**src/rtl/data_rx.sv**
```systemverilog
// Receive-side frame decoder: hunts for a sync byte, collects a fixed payload,
// verifies an XOR checksum and publishes the payload with a one-cycle strobe.
module data_rx #(
    parameter int unsigned PAYLOAD_BYTES  = 4,
    parameter logic [7:0]  SYNC_BYTE      = 8'hA5,
    parameter int unsigned TIMEOUT_CYCLES = 100_000,
    parameter int unsigned LINK_CYCLES    = 10_000_000
) (
    input  logic                       clk,
    input  logic                       rst,
    input  logic                       rx_empty,
    input  logic [7:0]                 r_data,
    output logic                       rd_uart,
    output logic [8*PAYLOAD_BYTES-1:0] data_out,
    output logic                       data_valid,
    output logic                       frame_err,
    output logic [7:0]                 err_count,
    output logic                       link_up
);

    localparam int unsigned W     = 8 * PAYLOAD_BYTES;
    localparam int unsigned IDX_W = (PAYLOAD_BYTES  > 1) ? $clog2(PAYLOAD_BYTES)  : 1;
    localparam int unsigned TMR_W = (TIMEOUT_CYCLES > 1) ? $clog2(TIMEOUT_CYCLES) : 1;
    localparam int unsigned LNK_W = (LINK_CYCLES    > 1) ? $clog2(LINK_CYCLES)    : 1;

    localparam logic [IDX_W-1:0] LAST_IDX = IDX_W'(PAYLOAD_BYTES - 1);
    localparam logic [TMR_W-1:0] TMR_MAX  = TMR_W'(TIMEOUT_CYCLES - 1);
    localparam logic [LNK_W-1:0] LNK_MAX  = LNK_W'(LINK_CYCLES - 1);

    typedef enum logic [1:0] {
        HUNT,
        PAYLOAD,
        CHECK
    } state_t;

    state_t           state;
    logic [W-1:0]     pbuf;
    logic [7:0]       csum;
    logic [IDX_W-1:0] idx;
    logic [TMR_W-1:0] tmr;
    logic [LNK_W-1:0] lnk_cnt;
    logic             byte_in;

    // Every state consumes, so the FIFO is never stalled.
    assign byte_in = !rx_empty;
    assign rd_uart = byte_in;

    always_ff @(posedge clk or negedge rst) begin
        if (!rst) begin
            state      <= HUNT;
            pbuf       <= '0;
            csum       <= '0;
            idx        <= '0;
            tmr        <= '0;
            lnk_cnt    <= '0;
            data_out   <= '0;
            data_valid <= 1'b0;
            frame_err  <= 1'b0;
            err_count  <= '0;
            link_up    <= 1'b0;
        end else begin
            data_valid <= 1'b0;
            frame_err  <= 1'b0;

            if (lnk_cnt != LNK_MAX) begin
                lnk_cnt <= lnk_cnt + LNK_W'(1);
            end else begin
                link_up <= 1'b0;
            end

            // Stall timer only runs inside a frame on cycles without a byte.
            if (state != HUNT && !byte_in) begin
                if (tmr == TMR_MAX) begin
                    frame_err <= 1'b1;
                    if (err_count != 8'hFF) begin
                        err_count <= err_count + 8'd1;
                    end
                    state <= HUNT;
                end else begin
                    tmr <= tmr + TMR_W'(1);
                end
            end

            case (state)
                HUNT: begin
                    if (byte_in && r_data == SYNC_BYTE) begin
                        csum  <= SYNC_BYTE;
                        idx   <= '0;
                        tmr   <= '0;
                        state <= PAYLOAD;
                    end
                end
                PAYLOAD: begin
                    if (byte_in) begin
                        pbuf <= (pbuf << 8) | W'(r_data);
                        csum <= csum ^ r_data;
                        tmr  <= '0;
                        if (idx == LAST_IDX) begin
                            state <= CHECK;
                        end else begin
                            idx <= idx + IDX_W'(1);
                        end
                    end
                end
                CHECK: begin
                    if (byte_in) begin
                        tmr   <= '0;
                        state <= HUNT;
                        // A good frame overrides the watchdog update made above.
                        if (r_data == csum) begin
                            data_out   <= pbuf;
                            data_valid <= 1'b1;
                            link_up    <= 1'b1;
                            lnk_cnt    <= '0;
                        end else begin
                            frame_err <= 1'b1;
                            if (err_count != 8'hFF) begin
                                err_count <= err_count + 8'd1;
                            end
                        end
                    end
                end
                default: state <= HUNT;
            endcase
        end
    end

endmodule

```
**config.mk**
```make
export PLATFORM = asap7
export DESIGN_NAME = data_rx
export DESIGN_NICKNAME = d
export VERILOG_FILES = /design/src/rtl/data_rx.sv
export SDC_FILE = /design/constraint.sdc
export NUM_CORES = 1
export LEC_CHECK = 0
export ABC_AREA = 1
export BUFFER_PORTS_ARGS = -buffer_cell BUFx2_ASAP7_75t_R
export CORE_MARGIN = 1
export CORE_UTILIZATION = 55
export CORNER = TC
export DETAILED_ROUTE_END_ITERATION = 7
export GPL_ROUTABILITY_DRIVEN = 1
export GPL_TIMING_DRIVEN = 0
export PLACE_DENSITY = 0.75
export SYNTH_ARGS = -nofsm -noshare
export SYNTH_HDL_FRONTEND = slang
export SYNTH_SLANG_ARGS = --single-unit
```
**constraint.sdc**
```tcl
# times in ps, capacitances in fF
create_clock -name clk -period 300 [get_ports clk]
set_clock_uncertainty 20 [all_clocks]
set_input_delay 15 -clock clk [delete_from_list [all_inputs] [get_ports clk]]
set_output_delay 15 -clock clk [all_outputs]
set_load 2 [all_outputs]
```
==> flow_metrics.tcl, run 1 <==
set metrics [dict create \
    post-route-period-util_pct 101 \
    async_flop_share_pct 100 \
    maxSlewHeadroom_pct 54.4 \
    rr_worst_depth 8 \
    critPathKind "flop to flop" \
    vdd_drop_max_mv 3.62 \
    synth.most_common_cell "DFFASRHQNx1" \
    dr.pass1.iters 3 \
    ys.flop_type "DFFASRHQNx1" \
    layoutNonFillerInstCount 1087 \
    switching_share_pct 31.5 \
    switchingPower_uw 377 \
    synth_compound_area_share_pct 15.1 \
    power_density_nw_per_um2 9570 \
    maxCapViolations 0 \
    combPwrFrac_pct 21.0 \
    ys.warnings.count 1 \
    synthTopCellsByArea "DFFASRHQNx1 49%, NOR2x1 8.1%, AO21x1 5.7%" \
    die_h_um 15.4 \
    drive_gt1_share_pct 28.7 \
    post-route-util_pct 70.6 \
    synth_fa_ha_area_share_pct 0 \
    outcome "finished, violations left" \
    drt_iter0_markers 92 \
    cts_tree "done" \
    numPortBuffers 54 \
    cts_sinks 128 \
    cts_buffer_depth 2 \
    rsz0062_at_grt "yes" \
    numCtsBuffers 17 \
    coreArea_um2 177 \
    setup_viol 20 \
    yosys.area.top_type "DFFASRHQNx1" \
    crit_path_start_kind "flop" \
    n_antenna_cell 0 \
    routed_wl_um 1790 \
    die-area_um2 238 \
    vias 6737 \
    synth-simple-area-share_pct 25.4 \
    critPathArrivalTime_ps 345 \
    p_leak_uw 0.103 \
    nFillCells 881 \
    grt_pass1_vias 6430 \
    initial_utilization_pct 56.1 \
    dieWidth_um 15.4 \
    ios 55 \
    violations "negative hold slack, negative setup slack" \
    grt_pass1_wl_um 2980 \
    synthTopCellsByCount "128 x DFFASRHQNx1, 110 x INVx1, 92 x NOR2x1" \
    clk_pin_slew_worst_paths_ps 16 \
    finalNetCount 990 \
    grt_max_degree 53 \
    hpwlAfterDp_um 1280 \
    h-tree-depth 4 \
    drc_errors 0 \
    ant_nets 0 \
    setup_ws_ps -2.15 \
    cp.required_ps 343 \
    wl_per_cell_um 1.65 \
    power_frac_seq_pct 36.5 \
    cts_root_buf "BUFx4" \
    synthCells 686 \
    globalplace.congestion 0.554 \
    hold_slack_ps -0.533 \
    syn_area_um2 99.3 \
    synth_comb_area_leader "simple AND/OR/NAND/NOR gates" \
    synth_top_area_share_pct 48.8 \
    finalCriticalPeriod_ps 302 \
    clock_power_share_pct 42.5 \
    grt_usage_pct 9.36 \
    area_growth_pct 25.9 \
    num_rows 49 \
    worst_pin_slew_ps 146 \
    yosysSeqAreaShare_pct 48.8 \
    synthXorXnorAreaFrac_pct 2.22 \
    worstPathMaxFanout 10 \
    clock_latency_ps 85 \
    syn_avg_cell_area_um2 0.145 \
    max_freq_ghz 3.31 \
    slew_viol_final 0 \
    via_per_inst 6.20 \
    worstSetupEndpointType "flop" \
    report.final.hold_viol_count 2 \
    place_inst 967 \
    fin_setup_tns_ps -21.6 \
    synth_seq_cells 128 \
    grt_overflow 0 \
    intPower_uw 820 \
    hp-class "input port to async pin" \
    synth.distinct_cells 39 \
]
[cell type report]
class	count	area (um2)	share of cell area, %
Sequential cell	128	48.5	38.8
Multi-Input combinational cell	409	42.6	34.0
Timing Repair Buffer	147	12.2	9.73
Inverter	123	5.61	4.49
Tie cell	128	5.60	4.48
Clock buffer	22	4.26	3.40
Buffer	25	2.87	2.30
Tap cell	98	2.86	2.28
Clock inverter	7	0.612	0.490
[per-layer routing]
metal / track usage, % / routed length [um] / vias to the layer above
M7: 0 / 0 / -
M6: 0 / 0 / 0
M5: 2.10 / 38 / 0
M4: 3.00 / 150 / 54
M3: 20.2 / 970 / 344
M2: 20.3 / 631 / 3736
M1: - / - / 2603
[cells in the final DEF (no fill, tap or decap), types with 33 or more instances in the layout]
master       synthesis  routed
DFFASRHQNx1        128     128
TIEHIx1              1     128
BUFx2               11     111
INVx1              110     110
NOR2x1              92      91
AO21x1              65      65
NAND2x1             48      47
BUFx3                5      46
AND3x1              38      38
OAI21x1             33      33
[path summary, 6_finish.rpt]
path,to,slack (ps),startpoint
setup / recovery,data_out[29],-2,csum[4]
hold / removal,lnk_cnt[6],-0.5,rst
setup reg to reg,data_out[29],-2,csum[4]
hold reg to reg,lnk_cnt[18],40,lnk_cnt[18]
max in group asynchronous,csum[0],102,rst
min in group clk,pbuf[6],6,r_data[6]
[power by group through the flow]
stage / Clock [uW] / Sequential, uW / Combinational, uW
2_1_floorplan: 0 / 443 / 160
3_3_place_gp: 0 / 447 / 195
3_5_place_dp: 0 / 448 / 203
4_1_cts: 513 / 438 / 224
5_1_grt: 528 / 439 / 264
6_report: 509 / 436 / 252
[registers in the layout, indices dropped and copies added (netlist names)]
name,cells
lnk_cnt,24
tmr,17
pbuf,32
idx,2
data_valid,1
csum,8
data_out,32
link_up,1
state,2
err_count,8
frame_err,1
[timing repair]
action / 4_1_cts / 5_1_grt
gates resized for setup: 1 / 7
hold endpoints to repair: 116 / 2
setup buffers: 16 / 26
setup endpoints to repair: 33 / 65
gates cloned: 0 / 1
hold buffers: 46 / 2
pin swaps: 5 / 13
[worst max-delay path: stages (launching register included)]
cell and delay, ps:
DFFASRHQNx1 68, XNOR2x1 30, NOR2x1 18, NAND2x1 14, OR3x2 49, BUFx12f 28, BUFx12f 21, NOR2x1 11
AO21x2 17
[through the flow]
step / setup slack [ps] / hold WS, ps / area (um2) / power [uW]
after floorplan: 3.01 / -26.2 / 105 / 603
after global placement: -17.4 / 35.7 / 112 / 643
after detailed placement: -20.9 / 11.3 / 113 / 651
after CTS: -0.149 / 1.21 / 122 / 1170
after global routing: -9.99 / 0.349 / 125 / 1230
final: -2.15 / -0.533 / 125 / 1200
[kinds of logic after synthesis]
logic type | Yosys count
AO/OA/AOI/OAI | 144
XOR/XNOR | 13
buffers and inverters | 148
flip-flops | 128
other | 1
AND/OR/NAND/NOR | 252
Power figures use the tool's default switching activity.
==> run 2: changes to the inputs <==
Settings changed: SETUP_SLACK_MARGIN set to 15.0, SKIP_CTS_REPAIR_TIMING set to 1.
==> run 2 against run 1 <==
  * Worst hold slack better by 5.8 ps
  * Sequential power hardly changed
  * Global-route usage is 0.45 points lower
  * Die area stayed put
  * Design area is 2.9% higher
  * Via count is 1.5% higher
  * Register-to-register slack hardly changed
  * The flow finishes with violations (negative setup slack)
  * Sequential share of layout area is 1.1 points lower
  * Non-clock buffer count is 15 higher
  * Sequential cell count stayed put
  * First-iteration DRC count is 82% higher
==> flow_metrics.tcl, run 2 (synthesis results as in run 1) <==
set metrics [dict create \
    drc_errors 0 \
    grt_use_m4_pct 2.49 \
    p_leak_uw 0.110 \
    initial_utilization_pct 56.1 \
    whs_path_depth 6 \
    hold_slack_ps 5.28 \
    grt_pass1_wl_um 2830 \
    rsz0062_at_grt "yes" \
    power_density_nw_per_um2 9380 \
    post-route-util_pct 72.7 \
    ios 55 \
    critPathArrivalTime_ps 346 \
    drt_iter0_markers 167 \
    r2r-end "lnk_cnt[20]" \
    slew_viol_final 0 \
    outcome "finished, violations left" \
    violations "negative setup slack" \
    hpwlAfterDp_um 1280 \
    use_m2_pct 20.4 \
    finalNetCount 1005 \
    max_freq_ghz 3.30 \
    worst_pin_slew_ps 166 \
    placed_area_um2 113 \
    globalplace.congestion 0.557 \
    cts_tree "done" \
    cts_root_buf "BUFx4" \
    grt_usage_pct 8.91 \
    cts_buffer_depth 2 \
    finalCriticalPeriod_ps 303 \
    grt_max_degree 60 \
    design_area_um2 129 \
    clock_latency_ps 84 \
    setup_ws_ps -2.99 \
    crit_path_start_kind "flop" \
    cp-startpoint "lnk_cnt[3]" \
    final_cell_mix "128 x DFFASRHQNx1, 128 x TIEHIx1, 106 x BUFx2" \
    vias 6841 \
    grt_use_m3_pct 18.5 \
    worstSetupEndpointType "flop" \
    numPortBuffers 54 \
    hp-class "input port to flop" \
    die_h_um 15.4 \
    busiest_layer "M2" \
    post-route-period-util_pct 101 \
    clk_pin_slew_worst_paths_ps 16 \
    wl_m4_um 160 \
    via_per_inst 6.19 \
    dieWidth_um 15.4 \
    numCtsBuffers 17 \
    vdd_drop_max_mv 4.75 \
    area_growth_pct 29.6 \
    maxCapViolations 0 \
    ant_nets 0 \
    setup_viol 9 \
    m3WireLength_um 960 \
    maxSlewHeadroom_pct 48.2 \
    die-area_um2 238 \
    dr.pass1.iters 4 \
    drive_gt1_share_pct 31.9 \
    critPathCapture "lnk_cnt[20]" \
    coreArea_um2 177 \
    cts_sinks 128 \
    top_regs "data_out x32, pbuf x32, lnk_cnt x24" \
    reg2reg_slack_ps -3 \
    wl_per_cell_um 1.67 \
    cp.required_ps 343 \
    grt_pass1_vias 6127 \
    grt_overflow 0 \
    worstPathMaxFanout 7 \
    rr_worst_depth 10 \
    critPathKind "flop to flop" \
    routed_wl_um 1850 \
    report.final.hold_viol_count 0 \
    power.total_uw 1210 \
    num_rows 49 \
    h-tree-depth 4 \
    m2Wirelength_um 677 \
    worstReg2RegStart "lnk_cnt[3]" \
    n_antenna_cell 0 \
]
## run 2: cell types whose count changed in the layout (fill, tap and decap cells not counted), sizes merged
cell	before	now
BUF	194	209
INV	130	133
## run 2: where the power goes
part	internal, uW	leakage (uW)	switching (uW)
clock network	303	0.00729	217
registers	397	0.0202	40.7
logic	116	0.0829	134
total	816	0.110	392
## run 2: layer usage
metal	vias up	part of all wire (%)
M7	-	0
M6	0	0
M5	0	2.8
M4	49	8.6
M3	384	52
M2	3775	37
M1	2633	-
## run 2: how the worst min path moves through the flow
stage | start | endpoint
after CTS | rst | lnk_cnt[9]
after global routing | r_data[4] | pbuf[4]
after floorplan | rst | csum[0]
after global placement | rx_empty | state[1]
after detailed placement | rst | lnk_cnt[9]
final | r_data[5] | pbuf[5]
## run 2: metrics by stage
| stage | TNS [ps] | setup WS, ps | cells |
|---|---|---|---|
| 2_1_floorplan | 0 | 6.76 | 813 |
| 3_3_place_gp | -27.5 | -9.60 | 965 |
| 3_5_place_dp | -82.9 | -11.2 | 967 |
| 4_1_cts | -161 | -16.3 | 999 |
| 5_1_grt | -195 | -9.80 | 1105 |
| 6_report | -8.92 | -2.99 | 1105 |
## run 2: final cells by class
cell class | count | area, um2
tie cells | 128 | 5.60
clock buffers | 22 | 4.20
fillers | 857 | 48.4
plain buffers | 23 | 3.06
clock inverters | 10 | 0.919
inverters | 123 | 5.73
multi-input cells | 409 | 43.8
repair buffers | 164 | 14.1
well taps | 98 | 2.86
flip-flops and latches | 128 | 48.5
## run 2: critical path: stages (launching register included)
cell and delay (ps):
DFFASRHQNx1 73, NOR2x2 19, INVx2 12, NOR2x1 15, NAND2x2 25, NOR2x2 22
NAND2x2 26, NOR2x1 21, NAND2x1 25, NAND2x2 13, NOR2x2 9
==> run 3: changes to the inputs <==
Settings changed: ABC_AREA 1 to unset, CORE_UTILIZATION 55 to 54.
==> run 3 against run 2 <==
  * The run still ends with negative setup slack unresolved
  * Worst hold slack got worse by 2.5 ps
  * Sequential share of layout area increased by 3.3 points
  * Critical endpoint is now tmr[11]
  * Synthesized area decreased by 9.3%
  * Final cell count decreased by 11%
  * Synthesized cell count decreased by 15%
  * Sequential power increased by 4%
  * Non-clock buffer count decreased by 22
  * Die area decreased by 6.6%
  * Clock power decreased by 0.8%
==> flow_metrics.tcl, run 3 <==
set metrics [dict create \
    ios 55 \
    layoutNonFillerInstCount 980 \
    num_rows 47 \
    finalCriticalPeriod_ps 345 \
    synthCells 585 \
    wl_m4_um 162 \
    grt_pass1_wl_um 2550 \
    critPathKind "flop to flop" \
    power_density_nw_per_um2 9470 \
    setup_viol 43 \
    wl_per_cell_um 1.77 \
    cp.required_ps 345 \
    cts_buffer_depth 2 \
    grt_pass1_vias 5420 \
    top_regs "data_out x32, pbuf x32, lnk_cnt x24" \
    rsz0062_at_grt "yes" \
    max_freq_ghz 2.90 \
    worstSetupEndpointType "flop" \
    cp-startpoint "tmr[0]" \
    crit_path_start_kind "flop" \
    cts_sinks 128 \
    reg2reg_slack_ps -45 \
    synth_top_area_share_pct 53.9 \
    grt_usage_pct 8.77 \
    synth.distinct_cells 32 \
    worstPathMaxFanout 8 \
    globalplace.congestion 0.563 \
    synthTopCellsByArea "DFFASRHQNx1 54%, NAND2x1 5.6%, OA21x2 4.2%" \
    synth_seq_cells 128 \
    maxSlewHeadroom_pct 54.0 \
    outcome "finished, violations left" \
    drt_iter0_markers 141 \
    die_h_um 14.9 \
    p_leak_uw 0.103 \
    maxCapViolations 0 \
    worst_pin_slew_ps 147 \
    dr.pass1.iters 4 \
    worstReg2RegStart "tmr[0]" \
    m2Wirelength_um 633 \
    via_per_inst 6.55 \
    place_inst 862 \
    ys.flop_type "DFFASRHQNx1" \
    synthTopCellsByCount "128 x DFFASRHQNx1, 78 x INVx1, 58 x NAND2x1" \
    report.final.hold_viol_count 0 \
    clock_latency_ps 86 \
    h-tree-depth 4 \
    ys.warnings.count 1 \
    slew_viol_final 0 \
    clk_pin_slew_worst_paths_ps 15 \
    async_flop_share_pct 100 \
    setup_ws_ps -45.1 \
    vdd_drop_max_mv 3.71 \
    syn_area_um2 90.1 \
    ant_nets 0 \
    yosys.area.top_type "DFFASRHQNx1" \
    routed_wl_um 1730 \
    initial_utilization_pct 55.2 \
    synth.most_common_cell "DFFASRHQNx1" \
    critPathArrivalTime_ps 390 \
    numCtsBuffers 17 \
    grt_overflow 0 \
    die-area_um2 223 \
    hp-class "input port to async pin" \
    grt_use_m3_pct 16.9 \
    finalNetCount 884 \
    hold_slack_ps 2.77 \
    post-route-period-util_pct 115 \
    violations "negative setup slack" \
    n_antenna_cell 0 \
    use_m2_pct 20.8 \
    drc_errors 0 \
    grt_max_degree 53 \
    final_cell_mix "128 x DFFASRHQNx1, 128 x TIEHIx1, 100 x BUFx2" \
    yosysSeqAreaShare_pct 53.9 \
    drive_gt1_share_pct 38.5 \
    m3WireLength_um 892 \
    dieWidth_um 14.9 \
    numPortBuffers 54 \
    area_growth_pct 31.5 \
    cts_root_buf "BUFx4" \
    cts_tree "done" \
    vias 6420 \
    busiest_layer "M2" \
    syn_avg_cell_area_um2 0.154 \
    hpwlAfterDp_um 1130 \
    coreArea_um2 163 \
    grt_use_m4_pct 2.93 \
]
-- run 3: changes by cell type after synthesis, moves of 11 or more --
cell	delta
NOR2x1	-81
AO21x1	-48
INVx1	-32
OA21x2	+30
OR3x1	+25
AND2x2	+18
AOI21x1	+15
OAI21x1	-13
NAND2x2	-11
OR4x1	+11
-- run 3: critical path: stages (launching register included) --
cell and delay [ps]:
DFFASRHQNx1 74, OR5x1 65, OR4x1 46, BUFx6f 25, OR4x1 41, XOR2x2 36, AND2x4 18
-- run 3: final cells by class --
cell class,instances,area (um2)
repair inverters,1,0.0583
fillers,780,44.6
well taps,94,2.74
clock buffers,21,4.13
clock inverters,11,0.948
repair buffers,141,12.4
plain buffers,24,2.62
tie cells,128,5.60
inverters,79,3.53
multi-input cells,353,37.9
flip-flops and latches,128,48.5
-- run 3: metrics by stage --
step / utilization [%] / worst slack, ps / TNS, ps / area (um2) / power [uW]
after global routing: 72.6 / -51.7 / -1397 / 118 / 1150
after CTS: 66.7 / -53.7 / -1288 / 109 / 1100
after global placement: 63.0 / -45.1 / -838 / 103 / 580
after detailed placement: 63.6 / -47.1 / -950 / 104 / 586
final: 72.6 / -45.1 / -1089 / 118 / 1120
after floorplan: - / -33.5 / -378 / 96.1 / 554
-- run 3: report_power, final --
group	internal, uW	total (uW)	switching, uW	leakage [uW]
clock	300	516	217	0.00722
combinational	82.4	152	69.9	0.0744
sequential	413	454	41.0	0.0216
total	795	1120	327	0.103
-- run 3: metal layers --
metal,up-vias,part of all wire [%]
M5,0,2.5
M6,0,0
M3,414,52
M2,3577,37
M1,2373,-
M4,56,9.4
M7,-,0
-- run 3: worst paths after layout --
path	depth (start not counted)	to
setup / recovery	6	tmr[11]
max in group asynchronous	6	data_out[6]
setup reg to reg	6	tmr[11]
hold / removal	5	pbuf[26]
min in group clk	6	frame_err
hold reg to reg	1	pbuf[27]
-- run 3: kinds of logic after synthesis --
kind of cell,Yosys count,share of synthesized area [%]
AO/OA/AOI/OAI,122,15.2
flip-flops,128,53.9
buffers and inverters,103,5.84
AND/OR/NAND/NOR,210,21.3
other,1,0.0485
XOR/XNOR,21,3.79
